This run uses the ASAP7 PDK with modified .lib files. The gates' delay, capacitance and power values were changed, so the results differ from those of the original ASAP7. The other PDK files (.lef, .gds, wire RC) are unchanged.

$ cat config.mk
export PLATFORM = asap7
export DESIGN_NAME = serial_adder
export DESIGN_NICKNAME = d
export VERILOG_FILES = /design/src/rtl/serial_adder_pkg.sv /design/src/rtl/full_adder.sv /design/src/rtl/serial_adder.sv
export SDC_FILE = /design/constraint.sdc
export NUM_CORES = 1
export LEC_CHECK = 0
export BUFFER_PORTS_ARGS = -buffer_cell BUFx2_ASAP7_75t_R
export CAP_MARGIN = 40
export CORE_AREA = 1 1 8.8 9.8
export CORNER = TC
export CTS_CLUSTER_SIZE = 8
export DETAILED_ROUTE_END_ITERATION = 10
export DIE_AREA = 0 0 9.8 10.8
export SLEW_MARGIN = 20
export SYNTH_ARGS = -nofsm -noshare
export SYNTH_HDL_FRONTEND = slang
export SYNTH_SLANG_ARGS = --single-unit
export TC_NLDM_LIB_FILES = /design/modified/asap7sc7p5t_AO_RVT_TT_nldm_211120.lib /design/modified/asap7sc7p5t_INVBUF_RVT_TT_nldm_220122.lib /design/modified/asap7sc7p5t_OA_RVT_TT_nldm_211120.lib /design/modified/asap7sc7p5t_SIMPLE_RVT_TT_nldm_211120.lib /design/modified/asap7sc7p5t_SEQ_RVT_TT_nldm_220123.lib
$ cat constraint.sdc
# times in ps, capacitances in fF
create_clock -name clk -period 330 [get_ports clk]
set_input_delay 66 -clock clk [delete_from_list [all_inputs] [get_ports clk]]
set_output_delay 66 -clock clk [all_outputs]
set_load 5 [all_outputs]
$ cat src/rtl/serial_adder_pkg.sv
// Shared types and constants for the bit-serial adder.
package serial_adder_pkg;

    localparam int SA_DEFAULT_WIDTH = 8;

    typedef enum logic [1:0] {
        S_IDLE  = 2'd0,
        S_SHIFT = 2'd1,
        S_DONE  = 2'd2
    } state_t;

endpackage

$ cat src/rtl/full_adder.sv
// Single-bit full adder cell reused by the serial adder.
module full_adder (
    input  logic a,
    input  logic b,
    input  logic cin,
    output logic sum,
    output logic cout
);

    // Plain combinational sum and carry.
    always_comb begin
        sum  = a ^ b ^ cin;
        cout = (a & b) | (a & cin) | (b & cin);
    end

endmodule

$ cat src/rtl/serial_adder.sv
// Bit-serial WIDTH-bit adder: one full_adder cell, LSB first, with a
// registered carry fed back between bits.
// Optional macro SERIAL_ADDER_OVF_EN adds the signed-overflow output ovf.
module serial_adder
    import serial_adder_pkg::*;
#(
    parameter int WIDTH = SA_DEFAULT_WIDTH
) (
    input  logic             clk,
    input  logic             rst,
    input  logic             start,
    input  logic [WIDTH-1:0] a_in,
    input  logic [WIDTH-1:0] b_in,
    input  logic             cin,
    output logic             busy,
    output logic             done,
    output logic [WIDTH-1:0] sum_out,
    output logic             cout_out
`ifdef SERIAL_ADDER_OVF_EN
    ,
    output logic             ovf
`endif
);

    localparam int              CNT_W    = $clog2(WIDTH);
    localparam logic [CNT_W-1:0] LAST_BIT = CNT_W'(WIDTH - 1);

    state_t             state_q, state_d;
    logic [WIDTH-1:0]   a_sh_q, a_sh_d;
    logic [WIDTH-1:0]   b_sh_q, b_sh_d;
    // Only WIDTH-1 partial sum bits are stored; the MSB comes straight
    // from the adder on the final step.
    logic [WIDTH-2:0]   sum_sh_q, sum_sh_d;
    logic               carry_q, carry_d;
    logic [CNT_W-1:0]   bit_cnt_q, bit_cnt_d;
    logic               busy_q, busy_d;
    logic               done_q, done_d;
    logic [WIDTH-1:0]   sum_out_q, sum_out_d;
    logic               cout_q, cout_d;
`ifdef SERIAL_ADDER_OVF_EN
    logic               ovf_q, ovf_d;
`endif

    logic               fa_sum;
    logic               fa_cout;
    logic [WIDTH-1:0]   sum_full;

    full_adder u_full_adder (
        .a    (a_sh_q[0]),
        .b    (b_sh_q[0]),
        .cin  (carry_q),
        .sum  (fa_sum),
        .cout (fa_cout)
    );

    assign sum_full = {fa_sum, sum_sh_q};

    // Next-state and datapath decisions for load, shift and completion.
    always_comb begin
        state_d   = state_q;
        a_sh_d    = a_sh_q;
        b_sh_d    = b_sh_q;
        sum_sh_d  = sum_sh_q;
        carry_d   = carry_q;
        bit_cnt_d = bit_cnt_q;
        busy_d    = busy_q;
        done_d    = 1'b0;
        sum_out_d = sum_out_q;
        cout_d    = cout_q;
`ifdef SERIAL_ADDER_OVF_EN
        ovf_d     = ovf_q;
`endif
        case (state_q)
            S_IDLE: begin
                busy_d = 1'b0;
                if (start) begin
                    a_sh_d    = a_in;
                    b_sh_d    = b_in;
                    carry_d   = cin;
                    bit_cnt_d = '0;
                    busy_d    = 1'b1;
                    state_d   = S_SHIFT;
                end
            end
            S_SHIFT: begin
                a_sh_d    = a_sh_q >> 1;
                b_sh_d    = b_sh_q >> 1;
                sum_sh_d  = (WIDTH-1)'(sum_full >> 1);
                carry_d   = fa_cout;
                bit_cnt_d = bit_cnt_q + 1'b1;
                busy_d    = 1'b1;
                if (bit_cnt_q == LAST_BIT) begin
                    state_d   = S_DONE;
                    done_d    = 1'b1;
                    sum_out_d = sum_full;
                    cout_d    = fa_cout;
`ifdef SERIAL_ADDER_OVF_EN
                    // carry_q here is the carry into the MSB.
                    ovf_d     = carry_q ^ fa_cout;
`endif
                end
            end
            S_DONE: begin
                busy_d  = 1'b0;
                state_d = S_IDLE;
            end
            default: begin
                busy_d  = 1'b0;
                state_d = S_IDLE;
            end
        endcase
    end

    // State, datapath and registered outputs with synchronous reset.
    always_ff @(posedge clk) begin
        if (rst) begin
            state_q   <= S_IDLE;
            a_sh_q    <= '0;
            b_sh_q    <= '0;
            sum_sh_q  <= '0;
            carry_q   <= 1'b0;
            bit_cnt_q <= '0;
            busy_q    <= 1'b0;
            done_q    <= 1'b0;
            sum_out_q <= '0;
            cout_q    <= 1'b0;
`ifdef SERIAL_ADDER_OVF_EN
            ovf_q     <= 1'b0;
`endif
        end else begin
            state_q   <= state_d;
            a_sh_q    <= a_sh_d;
            b_sh_q    <= b_sh_d;
            sum_sh_q  <= sum_sh_d;
            carry_q   <= carry_d;
            bit_cnt_q <= bit_cnt_d;
            busy_q    <= busy_d;
            done_q    <= done_d;
            sum_out_q <= sum_out_d;
            cout_q    <= cout_d;
`ifdef SERIAL_ADDER_OVF_EN
            ovf_q     <= ovf_d;
`endif
        end
    end

    assign busy     = busy_q;
    assign done     = done_q;
    assign sum_out  = sum_out_q;
    assign cout_out = cout_q;
`ifdef SERIAL_ADDER_OVF_EN
    assign ovf      = ovf_q;
`endif

endmodule
$ cat asap7_excerpts/config.mk
# Some lines of asap7/config.mk
# The design's config.mk overrides what is set with ?=.
export DONT_USE_CELLS          = *x1p*_ASAP7* *xp*_ASAP7*
export DONT_USE_CELLS          += SDF* ICG*
export IO_PLACER_H             ?= M4
export IO_PLACER_V             ?= M5
export PLACE_DENSITY ?= 0.60
export MIN_ROUTING_LAYER       ?= M2
export MIN_CLK_ROUTING_LAYER   ?= M4
export MAX_ROUTING_LAYER       ?= M7
$ cat asap7_excerpts/tech.lef
# Some lines of asap7/lef/asap7_tech_1x_201209.lef
LAYER M1
  TYPE ROUTING ;
  DIRECTION VERTICAL ;
  PITCH 0.036 ;
  WIDTH 0.018 ;
END M1
LAYER M2
  TYPE ROUTING ;
  DIRECTION HORIZONTAL ;
  WIDTH 0.018 ;
  PITCH 0.045 0.036 ;
END M2
LAYER M3
  TYPE ROUTING ;
  DIRECTION VERTICAL ;
  PITCH 0.036 ;
  WIDTH 0.018 ;
END M3
LAYER M4
  TYPE ROUTING ;
  DIRECTION HORIZONTAL ;
  PITCH 0.048 ;
  WIDTH 0.024 ;
END M4
LAYER M5
  TYPE ROUTING ;
  DIRECTION VERTICAL ;
  PITCH 0.048 ;
  WIDTH 0.024 ;
END M5
LAYER M6
  TYPE ROUTING ;
  DIRECTION HORIZONTAL ;
  PITCH 0.064 ;
  WIDTH 0.032 ;
END M6
LAYER M7
  TYPE ROUTING ;
  DIRECTION VERTICAL ;
  PITCH 0.064 ;
  WIDTH 0.032 ;
  TYPE ROUTING ;
  DIRECTION VERTICAL ;
END M7
# Some lines of asap7/lef/asap7sc7p5t_28_R_1x_220121a.lef
SITE asap7sc7p5t
  CLASS CORE ;
  SIZE 0.054 BY 0.270 ;
END asap7sc7p5t
$ cat asap7_excerpts/setRC.tcl
# Some lines of asap7/setRC.tcl
# Resistance in kohm and capacitance in fF, per um of wire. Final timing uses extracted values instead.
set_layer_rc -layer M2 -resistance 4.62311E-02 -capacitance 1.84542E-01
set_layer_rc -layer M3 -resistance 3.63251E-02 -capacitance 1.53955E-01
set_layer_rc -layer M4 -resistance 2.03083E-02 -capacitance 1.89434E-01
set_layer_rc -layer M5 -resistance 1.93005E-02 -capacitance 1.71593E-01
set_layer_rc -layer M6 -resistance 1.18619E-02 -capacitance 1.76146E-01
set_layer_rc -layer M7 -resistance 1.25311E-02 -capacitance 1.47030E-01
set_wire_rc -signal -resistance 3.23151E-02 -capacitance 1.73323E-01
set_wire_rc -clock -resistance 5.13971E-02 -capacitance 1.44549E-01
$ cat asap7_excerpts/modified/cells.lib
/* Modified .lib (not the original ASAP7 values) */
/* Excerpt of the modified library that the flow read. It holds, for a selection of cell families,
   the type with the most total area after synthesis (run 1). It also covers part of the worst setup
   path after layout (run 1). Delay tables are given for some arcs of that path, cut to the rows and
   columns near its slews and loads. Of an arc's conditions, only those that set its delay on the
   path are kept. Further tables are examples, with their first few index points only. Units and
   nominal conditions, the same in each file, are given once. Everything else is left out. */
/* /design/modified/asap7sc7p5t_AO_RVT_TT_nldm_211120.lib (modified) */
library (asap7sc7p5t_AO_RVT_TT_nldm_211120) {
  delay_model : table_lookup;
  capacitive_load_unit (1,ff);
  leakage_power_unit : "1pW";
  time_unit : "1ps";
  voltage_unit : "1V";
  input_threshold_pct_fall : 50;
  input_threshold_pct_rise : 50;
  nom_voltage : 0.7;
  output_threshold_pct_fall : 50;
  output_threshold_pct_rise : 50;
  slew_lower_threshold_pct_fall : 10;
  slew_lower_threshold_pct_rise : 10;
  slew_upper_threshold_pct_fall : 90;
  slew_upper_threshold_pct_rise : 90;
  lu_table_template (delay_template_7x7_x1) {
    variable_1 : input_net_transition;
    variable_2 : total_output_net_capacitance;
  }
  power_lut_template (power_template_7x7_x1) {
    variable_1 : input_transition_time;
    variable_2 : total_output_net_capacitance;
  }
  cell (AOI211x1_ASAP7_75t_R) {
    area : 0.17496;
    pin (Y) {
      direction : output;
      function : "(!A1 * !B * !C) + (!A2 * !B * !C)";
      max_capacitance : 46.08;
      timing () {
        related_pin : "B";
        timing_sense : negative_unate;
        timing_type : combinational;
        when : "(!A1 * A2 * !C)";
        cell_rise (delay_template_7x7_x1) {
          index_1 ("10, 20, 40");
          index_2 ("0.72, 1.44");
          values ( \
            "13.4949, 17.5504", \
            "15.8583, 19.9589", \
            "19.1841, 24.0991" \
          );
        }
      }
    }
    pin (A1) {
      direction : input;
      capacitance : 0.763857;
      rise_capacitance : 0.756426;
      fall_capacitance : 0.763857;
    }
    pin (A2) {
      direction : input;
      capacitance : 0.841704;
      rise_capacitance : 0.827025;
      fall_capacitance : 0.841704;
    }
    pin (B) {
      direction : input;
      capacitance : 0.819025;
      rise_capacitance : 0.806276;
      fall_capacitance : 0.819025;
    }
    pin (C) {
      direction : input;
      capacitance : 0.896697;
      rise_capacitance : 0.896697;
      fall_capacitance : 0.896064;
    }
  }
  cell (AOI221x1_ASAP7_75t_R) {
    area : 0.20412;
    leakage_power () {
      value : 92.1766;
    }
    pin (Y) {
      direction : output;
      function : "(!A1 * !B1 * !C) + (!A1 * !B2 * !C) + (!A2 * !B1 * !C) + (!A2 * !B2 * !C)";
      max_capacitance : 46.08;
      internal_power () {
        related_pin : "C";
        when : "(!A1 * !A2 * !B1 * !B2)";
        rise_power (power_template_7x7_x1) {
          index_1 ("5, 10, 20");
          index_2 ("0.72, 1.44");
          values ( \
            "0.15438, 0.156686", \
            "0.151038, 0.152183", \
            "0.148434, 0.150215" \
          );
        }
      }
    }
    pin (A1) {
      direction : input;
      capacitance : 0.820518;
      rise_capacitance : 0.80498;
      fall_capacitance : 0.820518;
    }
    pin (A2) {
      direction : input;
      capacitance : 0.77698;
      rise_capacitance : 0.768912;
      fall_capacitance : 0.77698;
    }
    pin (B1) {
      direction : input;
      capacitance : 0.820223;
      rise_capacitance : 0.808652;
      fall_capacitance : 0.820223;
    }
    pin (B2) {
      direction : input;
      capacitance : 0.782228;
      rise_capacitance : 0.776457;
      fall_capacitance : 0.782228;
    }
    pin (C) {
      direction : input;
      capacitance : 0.808406;
      rise_capacitance : 0.808406;
      fall_capacitance : 0.807722;
    }
  }
}
/* /design/modified/asap7sc7p5t_INVBUF_RVT_TT_nldm_220122.lib (modified) */
library (asap7sc7p5t_INVBUF_RVT_TT_nldm_211120) {
  lu_table_template (delay_template_7x7_x1) {
    variable_1 : input_net_transition;
    variable_2 : total_output_net_capacitance;
  }
  cell (BUFx2_ASAP7_75t_R) {
    area : 0.0729;
    leakage_power () {
      value : 98.2267;
    }
    pin (Y) {
      direction : output;
      function : "A";
      max_capacitance : 92.16;
      timing () {
        related_pin : "A";
        timing_sense : positive_unate;
        timing_type : combinational;
        cell_rise (delay_template_7x7_x1) {
          index_1 ("5, 10");
          index_2 ("1.44, 2.88, 5.76");
          values ( \
            "15.9394, 19.0601, 24.6836", \
            "17.6125, 20.6677, 26.3942" \
          );
        }
      }
    }
    pin (A) {
      direction : input;
      capacitance : 0.518251;
      rise_capacitance : 0.518251;
      fall_capacitance : 0.518203;
    }
  }
  cell (INVx1_ASAP7_75t_R) {
    area : 0.04374;
    leakage_power () {
      value : 53.7167;
    }
    pin (Y) {
      direction : output;
      function : "!A";
      max_capacitance : 46.08;
    }
    pin (A) {
      direction : input;
      capacitance : 0.526939;
      rise_capacitance : 0.526939;
      fall_capacitance : 0.5267;
    }
  }
  cell (INVx3_ASAP7_75t_R) {
    area : 0.0729;
    pin (Y) {
      direction : output;
      function : "!A";
      max_capacitance : 92.16;
      timing () {
        related_pin : "A";
        timing_sense : negative_unate;
        timing_type : combinational;
        cell_fall (delay_template_7x7_x1) {
          index_1 ("80, 160");
          index_2 ("2.88, 5.76, 11.52");
          values ( \
            "22.5673, 31.5425, 44.8696", \
            "29.4149, 41.8107, 60.4595" \
          );
        }
      }
    }
    pin (A) {
      direction : input;
      capacitance : 1.50183;
      rise_capacitance : 1.50088;
      fall_capacitance : 1.50183;
    }
  }
}
/* /design/modified/asap7sc7p5t_OA_RVT_TT_nldm_211120.lib (modified) */
library (asap7sc7p5t_OA_RVT_TT_nldm_211120) {
  lu_table_template (delay_template_7x7_x1) {
    variable_1 : input_net_transition;
    variable_2 : total_output_net_capacitance;
  }
  power_lut_template (power_template_7x7_x1) {
    variable_1 : input_transition_time;
    variable_2 : total_output_net_capacitance;
  }
  cell (OA211x2_ASAP7_75t_R) {
    area : 0.11664;
    pin (Y) {
      direction : output;
      function : "(A1 * B * C) + (A2 * B * C)";
      max_capacitance : 92.16;
      timing () {
        related_pin : "C";
        timing_sense : positive_unate;
        timing_type : combinational;
        when : "(A1 * A2 * B)";
        cell_fall (delay_template_7x7_x1) {
          index_1 ("40, 80");
          index_2 ("1.44, 2.88");
          values ( \
            "52.2627, 56.5342", \
            "67.2959, 71.6369" \
          );
        }
      }
    }
    pin (A1) {
      direction : input;
      capacitance : 0.546663;
      rise_capacitance : 0.541098;
      fall_capacitance : 0.546663;
    }
    pin (A2) {
      direction : input;
      capacitance : 0.578937;
      rise_capacitance : 0.578649;
      fall_capacitance : 0.578937;
    }
    pin (B) {
      direction : input;
      capacitance : 0.441069;
      rise_capacitance : 0.441069;
      fall_capacitance : 0.434055;
    }
    pin (C) {
      direction : input;
      capacitance : 0.452988;
      rise_capacitance : 0.452988;
      fall_capacitance : 0.443359;
    }
  }
  cell (OA21x2_ASAP7_75t_R) {
    area : 0.10206;
    leakage_power () {
      value : 161.818;
    }
    pin (Y) {
      direction : output;
      function : "(A1 * B) + (A2 * B)";
      max_capacitance : 92.16;
      timing () {
        related_pin : "A1";
        timing_sense : positive_unate;
        timing_type : combinational;
        cell_fall (delay_template_7x7_x1) {
          index_1 ("10, 20, 40");
          index_2 ("5.76, 11.52, 23.04");
          values ( \
            "36.055, 46.6306, 66.6331", \
            "38.7042, 49.2845, 69.3018", \
            "43.6008, 54.1678, 73.977" \
          );
        }
      }
      internal_power () {
        related_pin : "B";
        when : "(!A1 * A2)";
        rise_power (power_template_7x7_x1) {
          index_1 ("5, 10, 20");
          index_2 ("1.44, 2.88");
          values ( \
            "0.164767, 0.172729", \
            "0.161254, 0.168976", \
            "0.157284, 0.16086" \
          );
        }
      }
    }
    pin (A1) {
      direction : input;
      capacitance : 0.621246;
      rise_capacitance : 0.612802;
      fall_capacitance : 0.621246;
    }
    pin (A2) {
      direction : input;
      capacitance : 0.655078;
      rise_capacitance : 0.653995;
      fall_capacitance : 0.655078;
    }
    pin (B) {
      direction : input;
      capacitance : 0.641372;
      rise_capacitance : 0.641372;
      fall_capacitance : 0.632924;
    }
  }
}
/* /design/modified/asap7sc7p5t_SIMPLE_RVT_TT_nldm_211120.lib (modified) */
library (asap7sc7p5t_SIMPLE_RVT_TT_nldm_211120) {
  lu_table_template (delay_template_7x7_x1) {
    variable_1 : input_net_transition;
    variable_2 : total_output_net_capacitance;
  }
  cell (AND3x1_ASAP7_75t_R) {
    area : 0.08748;
    leakage_power () {
      value : 67.5092;
    }
    pin (Y) {
      direction : output;
      function : "(A * B * C)";
      max_capacitance : 46.08;
      timing () {
        related_pin : "A";
        timing_sense : positive_unate;
        timing_type : combinational;
        cell_rise (delay_template_7x7_x1) {
          index_1 ("5, 10");
          index_2 ("0.72, 1.44, 2.88");
          values ( \
            "19.0558, 22.3465, 27.9742", \
            "20.1831, 23.515, 29.078" \
          );
        }
      }
    }
    pin (A) {
      direction : input;
      capacitance : 0.743091;
      rise_capacitance : 0.742269;
      fall_capacitance : 0.743091;
    }
    pin (B) {
      direction : input;
      capacitance : 0.696799;
      rise_capacitance : 0.696799;
      fall_capacitance : 0.681787;
    }
    pin (C) {
      direction : input;
      capacitance : 0.695885;
      rise_capacitance : 0.695885;
      fall_capacitance : 0.679489;
    }
  }
  cell (FAx1_ASAP7_75t_R) {
    area : 0.20412;
    leakage_power () {
      value : 288.577;
    }
    pin (CON) {
      direction : output;
      function : "(!A * !B) + (!A * !CI) + (!B * !CI)";
      max_capacitance : 46.08;
      timing () {
        related_pin : "A";
        timing_sense : negative_unate;
        timing_type : combinational;
        cell_rise (delay_template_7x7_x1) {
          index_1 ("5, 10, 20");
          index_2 ("0.72, 1.44");
          values ( \
            "21.5665, 27.893", \
            "23.3629, 29.7498", \
            "26.5774, 32.9562" \
          );
        }
      }
    }
    pin (SN) {
      direction : output;
      function : "(A * B * !CI) + (A * !B * CI) + (!A * B * CI) + (!A * !B * !CI)";
      max_capacitance : 46.08;
    }
    pin (A) {
      direction : input;
      capacitance : 1.73561;
      rise_capacitance : 1.73213;
      fall_capacitance : 1.73561;
    }
    pin (B) {
      direction : input;
      capacitance : 1.89687;
      rise_capacitance : 1.89607;
      fall_capacitance : 1.89687;
    }
    pin (CI) {
      direction : input;
      capacitance : 1.41974;
      rise_capacitance : 1.41768;
      fall_capacitance : 1.41974;
    }
  }
  cell (NAND2x1_ASAP7_75t_R) {
    area : 0.08748;
    leakage_power () {
      value : 111.307;
    }
    pin (Y) {
      direction : output;
      function : "(!A) + (!B)";
      max_capacitance : 46.08;
      timing () {
        related_pin : "A";
        timing_sense : negative_unate;
        timing_type : combinational;
        cell_rise (delay_template_7x7_x1) {
          index_1 ("5, 10");
          index_2 ("0.72, 1.44, 2.88");
          values ( \
            "9.33939, 12.0072, 17.2105", \
            "10.8833, 13.6386, 18.8246" \
          );
        }
      }
    }
    pin (A) {
      direction : input;
      capacitance : 0.871361;
      rise_capacitance : 0.871361;
      fall_capacitance : 0.839494;
    }
    pin (B) {
      direction : input;
      capacitance : 0.871491;
      rise_capacitance : 0.870182;
      fall_capacitance : 0.871491;
    }
  }
  cell (NOR2x1_ASAP7_75t_R) {
    area : 0.08748;
    leakage_power () {
      value : 54.9821;
    }
    pin (Y) {
      direction : output;
      function : "(!A * !B)";
      max_capacitance : 46.08;
      timing () {
        related_pin : "A";
        timing_sense : negative_unate;
        timing_type : combinational;
        cell_rise (delay_template_7x7_x1) {
          index_1 ("5, 10");
          index_2 ("0.72, 1.44");
          values ( \
            "11.3003, 14.7164", \
            "13.1311, 16.5741" \
          );
        }
      }
    }
    pin (A) {
      direction : input;
      capacitance : 0.941278;
      rise_capacitance : 0.905918;
      fall_capacitance : 0.941278;
    }
    pin (B) {
      direction : input;
      capacitance : 0.956149;
      rise_capacitance : 0.956149;
      fall_capacitance : 0.953827;
    }
  }
  cell (OR3x1_ASAP7_75t_R) {
    area : 0.08748;
    leakage_power () {
      value : 100.762;
    }
    pin (Y) {
      direction : output;
      function : "(A) + (B) + (C)";
      max_capacitance : 46.08;
      timing () {
        related_pin : "A";
        timing_sense : positive_unate;
        timing_type : combinational;
        cell_rise (delay_template_7x7_x1) {
          index_1 ("5, 10");
          index_2 ("0.72, 1.44, 2.88");
          values ( \
            "14.236, 17.5105, 23.7333", \
            "16.029, 19.2973, 25.53" \
          );
        }
      }
    }
    pin (A) {
      direction : input;
      capacitance : 0.656575;
      rise_capacitance : 0.656575;
      fall_capacitance : 0.654247;
    }
    pin (B) {
      direction : input;
      capacitance : 0.613899;
      rise_capacitance : 0.601335;
      fall_capacitance : 0.613899;
    }
    pin (C) {
      direction : input;
      capacitance : 0.614216;
      rise_capacitance : 0.60048;
      fall_capacitance : 0.614216;
    }
  }
}
/* /design/modified/asap7sc7p5t_SEQ_RVT_TT_nldm_220123.lib (modified) */
library (asap7sc7p5t_SEQ_RVT_TT_nldm_220123) {
  lu_table_template (delay_template_7x7) {
    variable_1 : input_net_transition;
    variable_2 : total_output_net_capacitance;
  }
  power_lut_template (passive_power_template_7x1) {
    variable_1 : input_transition_time;
  }
  cell (DFFHQNx1_ASAP7_75t_R) {
    area : 0.2916;
    leakage_power () {
      value : 232.034;
    }
    pin (QN) {
      direction : output;
      function : "IQN";
      max_capacitance : 46.08;
      timing () {
        related_pin : "CLK";
        timing_sense : non_unate;
        timing_type : rising_edge;
        cell_rise (delay_template_7x7) {
          index_1 ("20, 40");
          index_2 ("1.44, 2.88, 5.76, 11.52");
          values ( \
            "82.8541, 94.4424, 113.871, 148.377", \
            "90.7425, 102.339, 121.761, 156.287" \
          );
        }
      }
    }
    pin (CLK) {
      direction : input;
      capacitance : 0.545946;
      rise_capacitance : 0.545637;
      fall_capacitance : 0.545946;
      internal_power () {
        when : "(!D * !QN)";
        fall_power (passive_power_template_7x1) {
          index_1 ("5, 10");
          values ( \
            "0.585314, 0.581813" \
          );
        }
      }
    }
    pin (D) {
      direction : input;
      capacitance : 0.642645;
      rise_capacitance : 0.642645;
      fall_capacitance : 0.639062;
    }
    ff (IQN,IQNN) {
      clocked_on : "CLK";
      next_state : "!D";
    }
  }
}
(results with the modified .lib)
# [Word-level counts from Yosys, hierarchy flattened]
# Index checks and enable logic that the tools add are counted.
[word_totals] reg_bits=40 latchBits=0 ramBits=0 mem_bits_ro=0 inputBits=20 out_inout_bits=11 elab_cells=43 mem_count=0
[op_classes] add_sub_neg=1 multipliers=0 div=0 magnitude_cmp=0 n_eq_ne=4 shifts=0 muxes=14 bitwise=8 reduce_logical=6
[op_table] operator="8-bit one-hot mux with 2 select lines" n=2
[op_table] operator="8-bit 2-to-1 mux" n=2
[op_table] operator="3-bit one-hot mux with 2 select lines" n=1
[op_table] operator="2-bit AND reduction" n=3
[op_table] operator="2-bit 2-to-1 mux" n=2
[op_table] operator="2-bit != test (second input constant)" n=2
[op_table] operator="1-bit one-hot mux with 2 select lines" n=2
[op_table] operator="2-bit one-hot mux with 2 select lines" n=1
[op_table] operator="3-bit by 1-bit adder with 3-bit output (second input constant)" n=1
[op_table] operator="1-bit AND" n=3
[op_table] operator="3-bit equality test (second input constant)" n=1
[op_table] operator="1-bit 2-to-1 mux" n=3
[op_table] operator="3-bit 2-to-1 mux" n=1
[op_table] operator="2-bit by 1-bit equality test with 1-bit output (second input constant)" n=1
[op_table] operator="2-bit logical NOT" n=1
[op_table] operator="1-bit OR" n=2
[op_table] operator="2-bit nonzero test" n=1
[op_table] operator="2-bit OR reduction" n=1
[op_table] operator="1-bit bitwise XOR" n=2
[op_table] operator="1-bit NOT" n=1

# [Longest topological paths before layout]
# Gate-level depths: netlist (run 1).
[depth] word_depth=4 mapped_depth=6 depth_no_buf=4

# [Modules after synthesis]
# Synthesis (run 1) repeated with hierarchy kept, for this count alone.
[unflattened] hier_cells=181 area_unflattened_um2=25.705
[modules_own_cells] module="serial_adder" n_inst=1 cells_per_inst=178 area_each_um2=25.355 seq_area_each_um2=11.664
[modules_own_cells] module="full_adder" n_inst=1 cells_per_inst=3 area_each_um2=0.350 seq_area_each_um2=0.000

# [Worst setup path after synthesis (run 1)]
# No wires, ideal clock.
[synth_timing] kind="flip-flop to flip-flop" from="register state_q[0]" to="register bit_cnt_q[1]" setup_ps=31.1 t_arrival_ps=233.1 required_ps=298.9 path_slack_ps=65.7 path_stages_with_launch=7 path_buffers=2 period_less_slack_ps=264.3 cell_sequence="DFFHQNx1 -> INVx3 -> BUFx4f -> NAND2x2 -> BUFx3 -> OR3x1 -> AOI21x1"
[synth_via] elab_chain_len=3 elab_cells_between_ends=6 cone_classes="eq/ne (2); mux (1); reduce/logical (3)"
[synth_lines] item="start: declaration" line="serial_adder.sv:28" source="state_t state_q, state_d;"
[synth_lines] item="start signal: assignment" line="serial_adder.sv:131" source="state_q <= state_d;"
[synth_lines] item="2-bit by 1-bit equality test with 1-bit output / 2-bit logical NOT (equally long branches)" line="serial_adder.sv:73" source="case (state_q)"
[synth_lines] item="2-bit nonzero test (no source line) / 2-bit != test (equally long branches)"
[synth_lines] item="2-bit AND reduction (no source line)"
[synth_lines] item="end signal: assignment" line="serial_adder.sv:136" source="bit_cnt_q <= bit_cnt_d;"
[synth_lines] item="end: declaration" line="serial_adder.sv:35" source="logic [CNT_W-1:0] bit_cnt_q, bit_cnt_d;"
# Parallel ways exist; a longest one is shown, timed or not.
# A chain may end at the register's enable or synchronous reset.

# [Final worst setup path (run 1)]
[layout_timing] from="register state_q[0]" to="register a_sh_q[6]"
[layout_via] elab_chain_len=3 elab_cells_between_ends=6 cone_classes="eq/ne (2); mux (1); reduce/logical (3)"
[layout_lines] item="2-bit by 1-bit equality test with 1-bit output / 2-bit logical NOT (equally long branches)" line="serial_adder.sv:73"
[layout_lines] item="2-bit nonzero test (no source line) / 2-bit != test (equally long branches)"
[layout_lines] item="2-bit AND reduction (no source line)"
[layout_lines] item="end signal: assignment" line="serial_adder.sv:132" source="a_sh_q <= a_sh_d;"
[layout_lines] item="end: declaration" line="serial_adder.sv:29" source="logic [WIDTH-1:0] a_sh_q, a_sh_d;"
# Parallel ways exist; a longest one is shown, timed or not.

# [Use of the excerpt's cells after synthesis (run 1)]
[synth_cells_by_type] cell_type="DFFHQNx1" n=40 area_um2=11.664
[synth_cells_by_type] cell_type="AOI221x1" n=13 area_um2=2.654
[synth_cells_by_type] cell_type="OA21x2" n=17 area_um2=1.735
[synth_cells_by_type] cell_type="AOI211x1" n=8 area_um2=1.400
[synth_cells_by_type] cell_type="NAND2x1" n=16 area_um2=1.400
[synth_cells_by_type] cell_type="INVx1" n=20 area_um2=0.875
[synth_cells_by_type] cell_type="AND3x1" n=8 area_um2=0.700
[synth_cells_by_type] cell_type="BUFx2" n=7 area_um2=0.510
[synth_cells_by_type] cell_type="OR3x1" n=5 area_um2=0.437
[synth_cells_by_type] cell_type="NOR2x1" n=4 area_um2=0.350
[synth_cells_by_type] cell_type="FAx1" n=1 area_um2=0.204
[synth_cells_by_type] cell_type="OA211x2" n=1 area_um2=0.117
[synth_cells_by_type] cell_type="INVx3" n=1 area_um2=0.073
[synth_cells_by_type] cell_type="types not in the excerpt (13)" n=32 area_um2=3.660
[synth_cells_by_type] cell_type="all cells" n=173 area_um2=25.777

# [Worst setup path after layout (run 1), arc by arc]
# Loads are pin plus wire capacitance. Wire resistance can move a delay away from a plain table lookup.
[layout_path_start] kind="flip-flop to flip-flop" launch_clock_arrival_ps=50.7
[layout_arcs] cell_type="DFFHQNx1" arc="CLK -> QN" edge_in_out="rise -> rise" wire_delay_in_ps=0.0 in_slew_ps=37.7 fanout=6 load_cap_fF=5.27 cell_delay_ps=117.4 t_out_ps=168.1
[layout_arcs] cell_type="INVx3" arc="A -> Y" edge_in_out="rise -> fall" wire_delay_in_ps=0.3 in_slew_ps=85.4 fanout=4 load_cap_fF=3.80 cell_delay_ps=25.9 t_out_ps=194.3
[layout_arcs] cell_type="OA21x2" arc="A1 -> Y" edge_in_out="fall -> fall" wire_delay_in_ps=0.2 in_slew_ps=31.3 fanout=18 load_cap_fF=13.55 cell_delay_ps=54.1 t_out_ps=248.7
[layout_arcs] cell_type="OA211x2" arc="C -> Y" edge_in_out="fall -> fall" wire_delay_in_ps=0.8 in_slew_ps=58.1 fanout=1 load_cap_fF=0.87 cell_delay_ps=57.4 t_out_ps=306.9
[layout_arcs] cell_type="AOI211x1" arc="B -> Y" edge_in_out="fall -> rise" wire_delay_in_ps=0.1 in_slew_ps=14.7 fanout=1 load_cap_fF=0.73 cell_delay_ps=14.7 t_out_ps=321.6
[layout_capture] t_arrival_ps=321.6 required_ps=364.8 path_slack_ps=43.1

(results with the modified .lib)
==> metrics.txt, run 1 <==
# TYPE chip_impl_metric gauge
chip_impl_metric{name="setup_violations",unit=""} 0
chip_impl_metric{name="cts.path.max_buffers",unit=""} 2
chip_impl_metric{name="power.net_switching",unit="mW"} 0.0799
chip_impl_metric{name="number_of_instances_resized_during_post_cts_repair",unit=""} 0
chip_impl_info{name="clock_tree_from_tritoncts",value="done"} 1
chip_impl_metric{name="max-slew-margin-rel",unit="%"} 64.5
chip_impl_metric{name="grt_pass1_vias",unit=""} 1548
chip_impl_info{name="critPathLaunchType",value="register"} 1
chip_impl_info{name="crit_path_cell_trace",value="INVx3 > OA21x2 > OA211x2 > AOI211x1"} 1
chip_impl_metric{name="antenna_cells",unit=""} 0
chip_impl_metric{name="grtUsageTotal",unit="%"} 5.04
chip_impl_metric{name="postSynth.asyncResetShare",unit="%"} 0
chip_impl_metric{name="worst_r2r_path_depth",unit=""} 4
chip_impl_metric{name="filler_cell_count",unit=""} 361
chip_impl_metric{name="max_cap_viol_count",unit=""} 0
chip_impl_metric{name="routed_wirelength_normalized_by_instance_count",unit="um"} 1.51
chip_impl_info{name="synth_flop_cell",value="DFFHQNx1"} 1
chip_impl_metric{name="max_freq",unit="MHz"} 3490
chip_impl_metric{name="timing.critical_path.fanout_max",unit=""} 18
chip_impl_metric{name="route.vias.total",unit=""} 1542
chip_impl_metric{name="cts_hold_repair.buffers",unit=""} 0
chip_impl_metric{name="cellInternalPower",unit="mW"} 0.200
chip_impl_metric{name="sequential_share_of_power",unit="%"} 57.6
chip_impl_metric{name="layout-drive-gt1-share",unit="%"} 34.0
chip_impl_metric{name="gp_routability_congestion",unit=""} 0.529
chip_impl_metric{name="cts.repair_timing.setup_buffer_count",unit=""} 0
chip_impl_metric{name="worstPathBufferInverterCount",unit=""} 1
chip_impl_metric{name="fin_util",unit="%"} 44.6
chip_impl_metric{name="m3_wire_length",unit="um"} 174
chip_impl_info{name="critical_path.top_delay_family",value="compound AO/OA/AOI/OAI gates"} 1
chip_impl_metric{name="fp.dieH",unit="um"} 10.8
chip_impl_metric{name="finalNetCount",unit=""} 223
chip_impl_metric{name="chipWidth",unit="um"} 9.80
chip_impl_metric{name="tritoncts.num_buffers",unit=""} 5
chip_impl_metric{name="critPathRequiredTime",unit="ps"} 365
chip_impl_metric{name="post_synthesis_mean_instance_area",unit="sq um"} 0.149
chip_impl_info{name="commonest_cells_in_the_netlist",value="DFFHQNx1, INVx1, OA21x2, NAND2x1, AOI221x1"} 1
chip_impl_metric{name="dr.pass1.iters",unit=""} 3
chip_impl_metric{name="timing.critical_path.depth",unit=""} 4
chip_impl_metric{name="synthesis.yosys.warnings",unit=""} 1
chip_impl_metric{name="max-vdd-ir-drop",unit="mV"} 1.91
chip_impl_metric{name="worstSkewPairLatency",unit="ps"} 51
chip_impl_metric{name="cts_sinks",unit=""} 40
chip_impl_metric{name="power.switching_fraction",unit="%"} 28.5
chip_impl_metric{name="ant_nets",unit=""} 0
chip_impl_info{name="synthMostInstantiatedCell",value="DFFHQNx1"} 1
chip_impl_metric{name="m2_length",unit="um"} 182
chip_impl_metric{name="synth.net_count",unit=""} 194
chip_impl_metric{name="die_area",unit="sq um"} 106
chip_impl_metric{name="total_routed_length",unit="um"} 402
chip_impl_info{name="synth.area.top_cells",value="DFFHQNx1, AOI221x1, OA21x2"} 1
chip_impl_metric{name="tightest_slew",unit="ps"} 113
chip_impl_info{name="clock-root-buffer",value="BUFx2"} 1
chip_impl_metric{name="totalNegativeSetupSlack",unit="ps"} 0
chip_impl_metric{name="floorplan.rows",unit=""} 32
chip_impl_metric{name="worstPathArrival",unit="ps"} 322
chip_impl_metric{name="comb_power_share",unit="%"} 14.0
chip_impl_info{name="holdCritPathClass",value="input pin to register"} 1
chip_impl_metric{name="detail_route.iter0.violations",unit=""} 40
chip_impl_metric{name="share_of_the_clock_period_used_by_the_worst_path",unit="%"} 86.9
chip_impl_metric{name="share_clk_of_total_power",unit="%"} 28.4
chip_impl_metric{name="setup_skew_after_layout",unit="ps"} 4.82
chip_impl_metric{name="grt_first_pass_wirelength",unit="um"} 685
chip_impl_metric{name="io_buffers",unit=""} 30
chip_impl_metric{name="timing.final.crit_period",unit="ps"} 287
chip_impl_info{name="synth_area_leader",value="DFFHQNx1"} 1
chip_impl_metric{name="yosys.area.top_type_share",unit="%"} 45.2
chip_impl_metric{name="io-pin-count",unit=""} 31
chip_impl_metric{name="hold-path-cell-count",unit=""} 2
chip_impl_info{name="timing.critical_path.slowest_stage_cell",value="DFFHQNx1"} 1
chip_impl_metric{name="clk_transition_reported_paths",unit="ps"} 38
chip_impl_metric{name="number_of_unique_standard_cell_types_used_by_synthesis",unit=""} 26
chip_impl_info{name="unrepaired_setup_endpoints_after_global_routing",value="no"} 1
chip_impl_metric{name="core",unit="sq um"} 66.7
chip_impl_info{name="worst_setup_path_class",value="register to register"} 1
chip_impl_metric{name="via_per_inst",unit=""} 5.78
chip_impl_metric{name="worst_path_largest_cell_delay",unit="ps"} 117
chip_impl_metric{name="syn-cell-area",unit="sq um"} 25.8
chip_impl_metric{name="area_growth",unit="%"} 15.5
chip_impl_metric{name="slew_viol_final",unit=""} 0
chip_impl_metric{name="grt_overflow",unit=""} 0
chip_impl_metric{name="power_density",unit="nW/um^2"} 9400
chip_impl_metric{name="synth_cells",unit=""} 173
chip_impl_metric{name="h-tree-depth",unit=""} 2
chip_impl_metric{name="hpwl",unit="um"} 289
chip_impl_info{name="status",value="complete, no violations"} 1
chip_impl_metric{name="power.static_leakage",unit="nW"} 20.3
chip_impl_metric{name="maximum_number_of_pins_on_one_net_before_global_route_repair",unit=""} 29
chip_impl_metric{name="seq_area_frac_synth",unit="%"} 45.2
chip_impl_metric{name="initial_core_util",unit="%"} 38.6
chip_impl_metric{name="synth-seq-cells",unit=""} 40
chip_impl_metric{name="drc_errors",unit=""} 0
chip_impl_metric{name="detailroute.wirelength.m4",unit="um"} 29
chip_impl_info{name="worst_setup_path_end_kind",value="register"} 1
chip_impl_metric{name="timing.final.hold_violations",unit=""} 0
-- sequential cells by signal (all words and copies together) (netlist names) --
register   cells
a_sh_q         8
b_sh_q         8
sum_out        8
sum_sh_q       7
bit_cnt_q      3
state_q        2
busy           1
carry_q        1
cout_out       1
done           1
-- power by group through the flow --
| stage | Clock, mW | Sequential [mW] | Combinational (mW) |
|---|---|---|---|
| after detailed placement | 0 | 0.168 | 0.0394 |
| final | 0.0795 | 0.161 | 0.0391 |
| after floorplan | 0 | 0.167 | 0.0340 |
| after global routing | 0.0859 | 0.162 | 0.0414 |
| after global placement | 0 | 0.168 | 0.0392 |
| after CTS | 0.0814 | 0.161 | 0.0396 |
-- final timing paths --
path	startpoint	to	slack, ps
worst min register to register	sum_out[4]$_SDFFE_PP0P_	sum_out[4]$_SDFFE_PP0P_	74
worst max-delay path	state_q[0]$_SDFFE_PP0P_	a_sh_q[6]$_SDFFE_PP0P_	43
worst min-delay path	rst	sum_sh_q[0]$_SDFFE_PP0P_	24
worst max register to register	state_q[0]$_SDFFE_PP0P_	a_sh_q[6]$_SDFFE_PP0P_	43
-- logic make-up (layout without fill, tap and decap cells) --
family	Yosys count	in the layout	share of synthesized area, %
fa+ha+maj	1	1	0.792
simple gates	38	38	13.4
flops	40	40	45.2
compound gates	57	57	31.5
buf+inv	37	67	9.05
-- per-stage QoR --
stage	std cells	area [sq um]	worst slack, ps	total power, mW	hold slack [ps]
finish	267	29.8	43.1	0.280	24.1
global route	267	29.8	34.1	0.289	21.2
CTS	267	29.8	42.6	0.282	23.0
detailed placement	259	29.1	48.2	0.207	75.8
global placement	259	29.1	50.0	0.207	75.7
floorplan	173	25.8	65.7	0.201	62.1
-- final cells by class --
cell class | instances | area [sq um] | share of cell area, %
Timing Repair Buffer | 37 | 2.80 | 9.40
Inverter | 22 | 1.01 | 3.38
Sequential cell | 40 | 11.7 | 39.2
Tap cell | 64 | 1.87 | 6.27
Multi-Input combinational cell | 96 | 11.8 | 39.6
Clock inverter | 2 | 0.146 | 0.490
Clock buffer | 6 | 0.510 | 1.71
-- placed cells by master (no fill, tap or decap) --
cell	count
NAND2x2	1
AOI211x1	8
OR3x1	5
DFFHQNx1	40
OR4x1	1
BUFx2	35
AND2x2	2
INVx2	1
AND3x1	8
NOR2x2	1
AO32x1	1
OA211x2	1
OAI22x1	9
AOI21x1	2
NOR2x1	4
FAx1	1
OAI21x1	1
NAND2x1	16
BUFx6f	1
OA21x2	17
AO21x1	5
INVx1	20
BUFx3	7
INVx3	3
AOI221x1	13
-- metal layers --
metal / global-route usage, % / vias up / share of wire [%]
M1: - / 655 / -
M2: 11.0 / 819 / 45
M3: 9.23 / 54 / 43
M4: 2.46 / 14 / 7.2
M5: 2.06 / 0 / 4.0
M6: 0 / 0 / 0
M7: 0 / - / 0
No activity file was read; power rests on OpenSTA's default activity.
==> run 2: changes to the inputs <==
--- a/config.mk
+++ b/config.mk
@@ -5,7 +5,7 @@
 export SDC_FILE = /design/constraint.sdc
 export NUM_CORES = 1
 export LEC_CHECK = 0
-export BUFFER_PORTS_ARGS = -buffer_cell BUFx2_ASAP7_75t_R
+export BUFFER_PORTS_ARGS = -buffer_cell BUFx4_ASAP7_75t_R
 export CAP_MARGIN = 40
 export CORE_AREA = 1 1 8.8 9.8
 export CORNER = TC
(results with the modified .lib)
==> run 2 against run 1 <==
- core utilization rose by 1.3 points
- cell count fell by 0.75%
- worst setup slack got worse by 7.5 ps
- critical path depth did not move
- combinational power rose by 6.4%
- sequential share of layout area fell by 1.1 points
==> metrics.txt, run 2 (synthesis gave the netlist of run 1 again) <==
# TYPE chip_impl_metric gauge
chip_impl_metric{name="m2_length",unit="um"} 167
chip_impl_metric{name="grt_overflow",unit=""} 0
chip_impl_metric{name="worstSkewPairLatency",unit="ps"} 51
chip_impl_metric{name="route.vias.total",unit=""} 1569
chip_impl_metric{name="chipWidth",unit="um"} 9.80
chip_impl_metric{name="power.static_leakage",unit="nW"} 21.7
chip_impl_info{name="clock-root-buffer",value="BUFx2"} 1
chip_impl_metric{name="grt_first_pass_wirelength",unit="um"} 654
chip_impl_metric{name="via_per_inst",unit=""} 5.92
chip_impl_metric{name="maximum_number_of_pins_on_one_net_before_global_route_repair",unit=""} 30
chip_impl_metric{name="hold-path-cell-count",unit=""} 3
chip_impl_info{name="most-common-layout-cells",value="DFFHQNx1, BUFx4, INVx1, OA21x2, NAND2x1"} 1
chip_impl_metric{name="share_of_the_clock_period_used_by_the_worst_path",unit="%"} 89.2
chip_impl_metric{name="core",unit="sq um"} 66.7
chip_impl_info{name="worst_setup_path_end_kind",value="register"} 1
chip_impl_metric{name="routed_wirelength_normalized_by_instance_count",unit="um"} 1.48
chip_impl_info{name="layout.cells.most_common",value="DFFHQNx1"} 1
chip_impl_info{name="critPathLaunchType",value="register"} 1
chip_impl_metric{name="hpwl",unit="um"} 277
chip_impl_metric{name="max-vdd-ir-drop",unit="mV"} 2.31
chip_impl_metric{name="timing.final.hold_violations",unit=""} 0
chip_impl_metric{name="fin_util",unit="%"} 45.9
chip_impl_metric{name="worst-r2r-setup-slack",unit="ps"} 36
chip_impl_info{name="worst_min_path_start",value="a_in[4]"} 1
chip_impl_metric{name="setup_violations",unit=""} 0
chip_impl_metric{name="detailroute.wirelength.m4",unit="um"} 30
chip_impl_metric{name="combined_area_of_the_multi_input_logic_cells",unit="sq um"} 11.8
chip_impl_metric{name="grt_pass1_vias",unit=""} 1550
chip_impl_metric{name="area_growth",unit="%"} 18.8
chip_impl_metric{name="worst_r2r_path_depth",unit=""} 4
chip_impl_info{name="worst_setup_path_class",value="register to register"} 1
chip_impl_metric{name="max-slew-margin-rel",unit="%"} 64.5
chip_impl_info{name="status",value="complete, no violations"} 1
chip_impl_info{name="holdCritPathClass",value="input pin to register"} 1
chip_impl_metric{name="ant_nets",unit=""} 0
chip_impl_metric{name="timing.critical_path.fanout_max",unit=""} 18
chip_impl_metric{name="layout-drive-gt1-share",unit="%"} 32.8
chip_impl_metric{name="grtUsageTotal",unit="%"} 4.80
chip_impl_metric{name="critPathRequiredTime",unit="ps"} 365
chip_impl_info{name="critical_path.reg2reg.startpoint",value="state_q[0]$_SDFFE_PP0P_"} 1
chip_impl_metric{name="totalNegativeSetupSlack",unit="ps"} 0
chip_impl_metric{name="ff_latch_area",unit="sq um"} 11.7
chip_impl_metric{name="gp_routability_congestion",unit=""} 0.514
chip_impl_metric{name="dr.pass1.iters",unit=""} 3
chip_impl_metric{name="cts.path.max_buffers",unit=""} 2
chip_impl_metric{name="total_routed_length",unit="um"} 392
chip_impl_metric{name="h-tree-depth",unit=""} 2
chip_impl_metric{name="setup_skew_after_layout",unit="ps"} 4.65
chip_impl_metric{name="m3_wire_length",unit="um"} 179
chip_impl_info{name="min_to",value="a_sh_q[4]$_SDFFE_PP0P_"} 1
chip_impl_metric{name="cts_sinks",unit=""} 40
chip_impl_info{name="r2r_end",value="a_sh_q[6]$_SDFFE_PP0P_"} 1
chip_impl_metric{name="antenna_cells",unit=""} 0
chip_impl_metric{name="filler_cell_count",unit=""} 328
chip_impl_metric{name="die_area",unit="sq um"} 106
chip_impl_metric{name="max_cap_viol_count",unit=""} 0
chip_impl_metric{name="power_density",unit="nW/um^2"} 9650
chip_impl_metric{name="fp.dieH",unit="um"} 10.8
chip_impl_metric{name="detail_route.iter0.violations",unit=""} 26
chip_impl_metric{name="floorplan.rows",unit=""} 32
chip_impl_metric{name="tritoncts.num_buffers",unit=""} 5
chip_impl_metric{name="max_freq",unit="MHz"} 3400
chip_impl_metric{name="number_of_instances_resized_during_post_cts_repair",unit=""} 0
chip_impl_metric{name="clk_transition_reported_paths",unit="ps"} 38
chip_impl_metric{name="slew_viol_final",unit=""} 0
chip_impl_metric{name="cts.repair_timing.setup_buffer_count",unit=""} 0
chip_impl_metric{name="timing.final.crit_period",unit="ps"} 294
chip_impl_metric{name="initial_core_util",unit="%"} 38.6
chip_impl_metric{name="tightest_slew",unit="ps"} 114
chip_impl_info{name="clock_tree_from_tritoncts",value="done"} 1
chip_impl_metric{name="io-pin-count",unit=""} 31
chip_impl_metric{name="io_buffers",unit=""} 30
chip_impl_info{name="unrepaired_setup_endpoints_after_global_routing",value="no"} 1
chip_impl_metric{name="worstPathArrival",unit="ps"} 329
chip_impl_metric{name="cts_hold_repair.buffers",unit=""} 0
chip_impl_metric{name="finalNetCount",unit=""} 221
chip_impl_metric{name="drc_errors",unit=""} 0
[run 2: cell types whose count changed in the layout (fill, tap and decap cells not counted)]
cell,delta
BUFx16f,+1
BUFx3,-2
BUFx4,+30
INVx3,-1
BUFx6f,-1
BUFx2,-30
INVx1,+1
[run 2: area by class of cell]
| type | instances | area share, % |
|---|---|---|
| Inverter | 22 | 3.29 |
| Clock buffer | 6 | 2.24 |
| Tap cell | 64 | 6.10 |
| Multi-Input combinational cell | 96 | 38.5 |
| Timing Repair Buffer | 35 | 11.4 |
| Sequential cell | 40 | 38.1 |
| Clock inverter | 2 | 0.381 |
[run 2: worst max path at each step]
stage,from,endpoint,slack [ps]
after global routing,state_q[0]$_SDFFE_PP0P_,a_sh_q[6]$_SDFFE_PP0P_,26
after global placement,state_q[0]$_SDFFE_PP0P_,a_sh_q[6]$_SDFFE_PP0P_,45
after CTS,state_q[0]$_SDFFE_PP0P_,a_sh_q[6]$_SDFFE_PP0P_,36
after floorplan,state_q[0]$_SDFFE_PP0P_,bit_cnt_q[1]$_SDFFE_PP0P_,66
final,state_q[0]$_SDFFE_PP0P_,a_sh_q[6]$_SDFFE_PP0P_,36
after detailed placement,state_q[0]$_SDFFE_PP0P_,a_sh_q[6]$_SDFFE_PP0P_,42
[run 2: stage by stage]
| step | cells | total power [mW] | setup slack [ps] | hold WS, ps | cell area, sq um |
|---|---|---|---|---|---|
| global route | 265 | 0.303 | 26.0 | 30.2 | 30.6 |
| finish | 265 | 0.295 | 35.7 | 32.7 | 30.6 |
| floorplan | 173 | 0.201 | 65.7 | 62.1 | 25.8 |
| detailed placement | 257 | 0.209 | 42.0 | 75.8 | 29.8 |
| CTS | 265 | 0.297 | 35.5 | 32.6 | 30.6 |
| global placement | 257 | 0.209 | 45.3 | 75.7 | 29.8 |
[run 2: report_power, final]
group,switching [mW],internal (mW)
combinational,0.0216,0.0199
clock,0.0521,0.0405
sequential,0.00650,0.155
total,0.0802,0.215
[run 2: routing by layer]
metal / up-vias / track usage (%) / part of all wire (%)
M1: 651 / - / -
M2: 850 / 10.2 / 43
M3: 54 / 9.01 / 46
M4: 14 / 2.31 / 7.7
M5: 0 / 1.98 / 3.6
M6: 0 / 0 / 0
M7: - / 0 / 0
[run 2: worst max-delay path: stages (launching register included)]
cell      delay [ps]
DFFHQNx1         118
INVx3             30
OA21x2            56
OA211x2           58
AOI211x1          15
==> run 3: changes to the inputs <==
--- a/config.mk
+++ b/config.mk
@@ -7,11 +7,11 @@
 export LEC_CHECK = 0
 export BUFFER_PORTS_ARGS = -buffer_cell BUFx4_ASAP7_75t_R
 export CAP_MARGIN = 40
-export CORE_AREA = 1 1 8.8 9.8
+export CORE_AREA = 1.2 1.2 9 10
 export CORNER = TC
 export CTS_CLUSTER_SIZE = 8
 export DETAILED_ROUTE_END_ITERATION = 10
-export DIE_AREA = 0 0 9.8 10.8
+export DIE_AREA = 0 0 10.2 11.2
 export SLEW_MARGIN = 20
 export SYNTH_ARGS = -nofsm -noshare
 export SYNTH_HDL_FRONTEND = slang
(results with the modified .lib)
==> run 3 against run 2 <==
- cell area rose by 0.24%
- worst setup slack improved by 3.0 ps
- clock power up 5.6%
- largest cell class unchanged
- global-route usage rose by 0.055 points
- fmax rose by 1.0%
- critical path depth is the same
- first-iteration DRC count fell by 19%
- via count is 0.64% higher
- combinational power hardly changed
- sequential power about the same
- die area up 7.9%
==> metrics.txt, run 3 (synthesis gave the netlist of run 1 again) <==
# TYPE chip_impl_metric gauge
chip_impl_metric{name="routed_wirelength_normalized_by_instance_count",unit="um"} 1.61
chip_impl_metric{name="route.vias.total",unit=""} 1579
chip_impl_info{name="clock_tree_from_tritoncts",value="done"} 1
chip_impl_metric{name="fp.dieH",unit="um"} 11.2
chip_impl_info{name="unrepaired_setup_endpoints_after_global_routing",value="no"} 1
chip_impl_metric{name="drc_errors",unit=""} 0
chip_impl_metric{name="h-tree-depth",unit=""} 2
chip_impl_info{name="routed.top_layer",value="M5"} 1
chip_impl_info{name="status",value="complete, no violations"} 1
chip_impl_metric{name="grt_overflow",unit=""} 0
chip_impl_metric{name="max-vdd-ir-drop",unit="mV"} 1.97
chip_impl_metric{name="slew_viol_final",unit=""} 0
chip_impl_metric{name="max-slew-margin-rel",unit="%"} 64.6
chip_impl_metric{name="chipWidth",unit="um"} 10.2
chip_impl_info{name="worst_setup_path_end_kind",value="register"} 1
chip_impl_metric{name="power.static_leakage",unit="nW"} 21.8
chip_impl_metric{name="cts.repair_timing.setup_buffer_count",unit=""} 0
chip_impl_metric{name="tritoncts.num_buffers",unit=""} 5
chip_impl_metric{name="finalNetCount",unit=""} 221
chip_impl_info{name="most-common-layout-cells",value="DFFHQNx1, BUFx4, INVx1, OA21x2, NAND2x1"} 1
chip_impl_metric{name="dr.pass1.iters",unit=""} 4
chip_impl_metric{name="grtUsageTotal",unit="%"} 4.85
chip_impl_metric{name="initial_core_util",unit="%"} 38.6
chip_impl_metric{name="number_of_instances_resized_during_post_cts_repair",unit=""} 0
chip_impl_info{name="clock-root-buffer",value="BUFx2"} 1
chip_impl_metric{name="detail_route.iter0.violations",unit=""} 21
chip_impl_metric{name="worstPathArrival",unit="ps"} 323
chip_impl_metric{name="antenna_cells",unit=""} 0
chip_impl_metric{name="m2_length",unit="um"} 173
chip_impl_metric{name="maximum_number_of_pins_on_one_net_before_global_route_repair",unit=""} 30
chip_impl_metric{name="critPathRequiredTime",unit="ps"} 362
chip_impl_info{name="critical_path.top_delay_family",value="compound AO/OA/AOI/OAI gates"} 1
chip_impl_metric{name="grt_pass1_vias",unit=""} 1622
chip_impl_metric{name="timing.critical_path.fanout_max",unit=""} 18
chip_impl_metric{name="max_freq",unit="MHz"} 3430
chip_impl_metric{name="floorplan.rows",unit=""} 32
chip_impl_info{name="holdCritPathClass",value="input pin to register"} 1
chip_impl_info{name="layout.cells.most_common",value="DFFHQNx1"} 1
chip_impl_metric{name="area_growth",unit="%"} 19.1
chip_impl_metric{name="worst_path_largest_cell_delay",unit="ps"} 120
chip_impl_metric{name="share_of_the_clock_period_used_by_the_worst_path",unit="%"} 88.3
chip_impl_metric{name="core",unit="sq um"} 66.7
chip_impl_metric{name="setup_skew_after_layout",unit="ps"} 5.70
chip_impl_metric{name="timing.final.crit_period",unit="ps"} 291
chip_impl_metric{name="power_density",unit="nW/um^2"} 9810
chip_impl_metric{name="worstPathBufferInverterCount",unit=""} 1
chip_impl_info{name="crit_path_cell_trace",value="INVx3 > OA21x2 > OA211x2 > AOI211x1"} 1
chip_impl_metric{name="io_buffers",unit=""} 30
chip_impl_metric{name="cts_hold_repair.buffers",unit=""} 0
chip_impl_metric{name="post_dp_cell_area",unit="sq um"} 29.8
chip_impl_metric{name="max_cap_viol_count",unit=""} 0
chip_impl_metric{name="clk_transition_reported_paths",unit="ps"} 42
chip_impl_metric{name="grt_first_pass_wirelength",unit="um"} 711
chip_impl_info{name="worst_setup_path_class",value="register to register"} 1
chip_impl_metric{name="timing.final.hold_violations",unit=""} 0
chip_impl_metric{name="via_per_inst",unit=""} 5.96
chip_impl_info{name="timing.critical_path.slowest_stage_cell",value="DFFHQNx1"} 1
chip_impl_metric{name="fin_area",unit="sq um"} 30.7
chip_impl_info{name="critPathLaunchType",value="register"} 1
chip_impl_metric{name="hpwl",unit="um"} 303
chip_impl_metric{name="ant_nets",unit=""} 0
chip_impl_metric{name="die_area",unit="sq um"} 114
chip_impl_metric{name="totalNegativeSetupSlack",unit="ps"} 0
chip_impl_metric{name="detailroute.wirelength.m4",unit="um"} 40
chip_impl_metric{name="io-pin-count",unit=""} 31
chip_impl_metric{name="setup_violations",unit=""} 0
chip_impl_metric{name="worstSkewPairLatency",unit="ps"} 53
chip_impl_metric{name="gp_routability_congestion",unit=""} 0.538
chip_impl_metric{name="tightest_slew",unit="ps"} 113
chip_impl_metric{name="cts.path.max_buffers",unit=""} 2
chip_impl_metric{name="cts_sinks",unit=""} 40
chip_impl_metric{name="layout-drive-gt1-share",unit="%"} 33.3
chip_impl_metric{name="total_routed_length",unit="um"} 426
chip_impl_metric{name="m3_wire_length",unit="um"} 198
-- run 3: cell types whose count changed in the layout (fill, tap and decap cells not counted) --
| cell | delta |
|---|---|
| INVx1 | -1 |
| INVx6 | +1 |
-- run 3: routing by layer --
metal,global-route usage (%),up-vias
M5,1.66,0
M6,0,0
M7,0,-
M4,2.87,15
M3,9.61,67
M2,9.61,846
M1,-,651
-- run 3: area by class of cell --
type	instances	area [sq um]
inverters	22	1.01
multi-input cells	96	11.8
fillers	356	36.0
clock buffers	6	0.685
flip-flops and latches	40	11.7
clock inverters	2	0.190
well taps	64	1.87
repair buffers	35	3.50
-- run 3: power breakdown --
part | switching (mW) | internal (mW) | total [mW]
Clock | 0.0558 | 0.0420 | 0.0979
Combinational | 0.0218 | 0.0199 | 0.0418
Sequential | 0.00664 | 0.155 | 0.161
Total | 0.0843 | 0.217 | 0.301
-- run 3: worst reg2reg max path: cells and delay by family, from the launching register on --
family,cells,stage delay [ps]
AO/OA/AOI/OAI,3,127
flip-flops,1,120
buffers and inverters,1,24
-- run 3: through the flow --
| stage | utilization (%) | setup slack (ps) | cells | total power [mW] | hold slack, ps |
|---|---|---|---|---|---|
| 2_1_floorplan | - | 65.7 | 173 | 0.201 | 62.1 |
| 3_3_place_gp | 44.7 | 53.6 | 257 | 0.209 | 75.6 |
| 3_5_place_dp | 44.7 | 47.6 | 257 | 0.210 | 75.6 |
| 4_1_cts | 46.0 | 36.8 | 265 | 0.302 | 29.4 |
| 5_1_grt | 46.0 | 29.4 | 265 | 0.309 | 28.3 |
| 6_report | 46.0 | 38.7 | 265 | 0.301 | 30.5 |
-- run 3: path summary, 6_finish.rpt --
path,from,end,slack [ps],cells after the start
worst max register to register,state_q[0]$_SDFFE_PP0P_,a_sh_q[6]$_SDFFE_PP0P_,39,4
worst min register to register,sum_out[1]$_SDFFE_PP0P_,sum_out[1]$_SDFFE_PP0P_,74,1
worst max-delay path,state_q[0]$_SDFFE_PP0P_,a_sh_q[6]$_SDFFE_PP0P_,39,4
worst min-delay path,b_in[0],b_sh_q[0]$_SDFFE_PP0P_,30,3
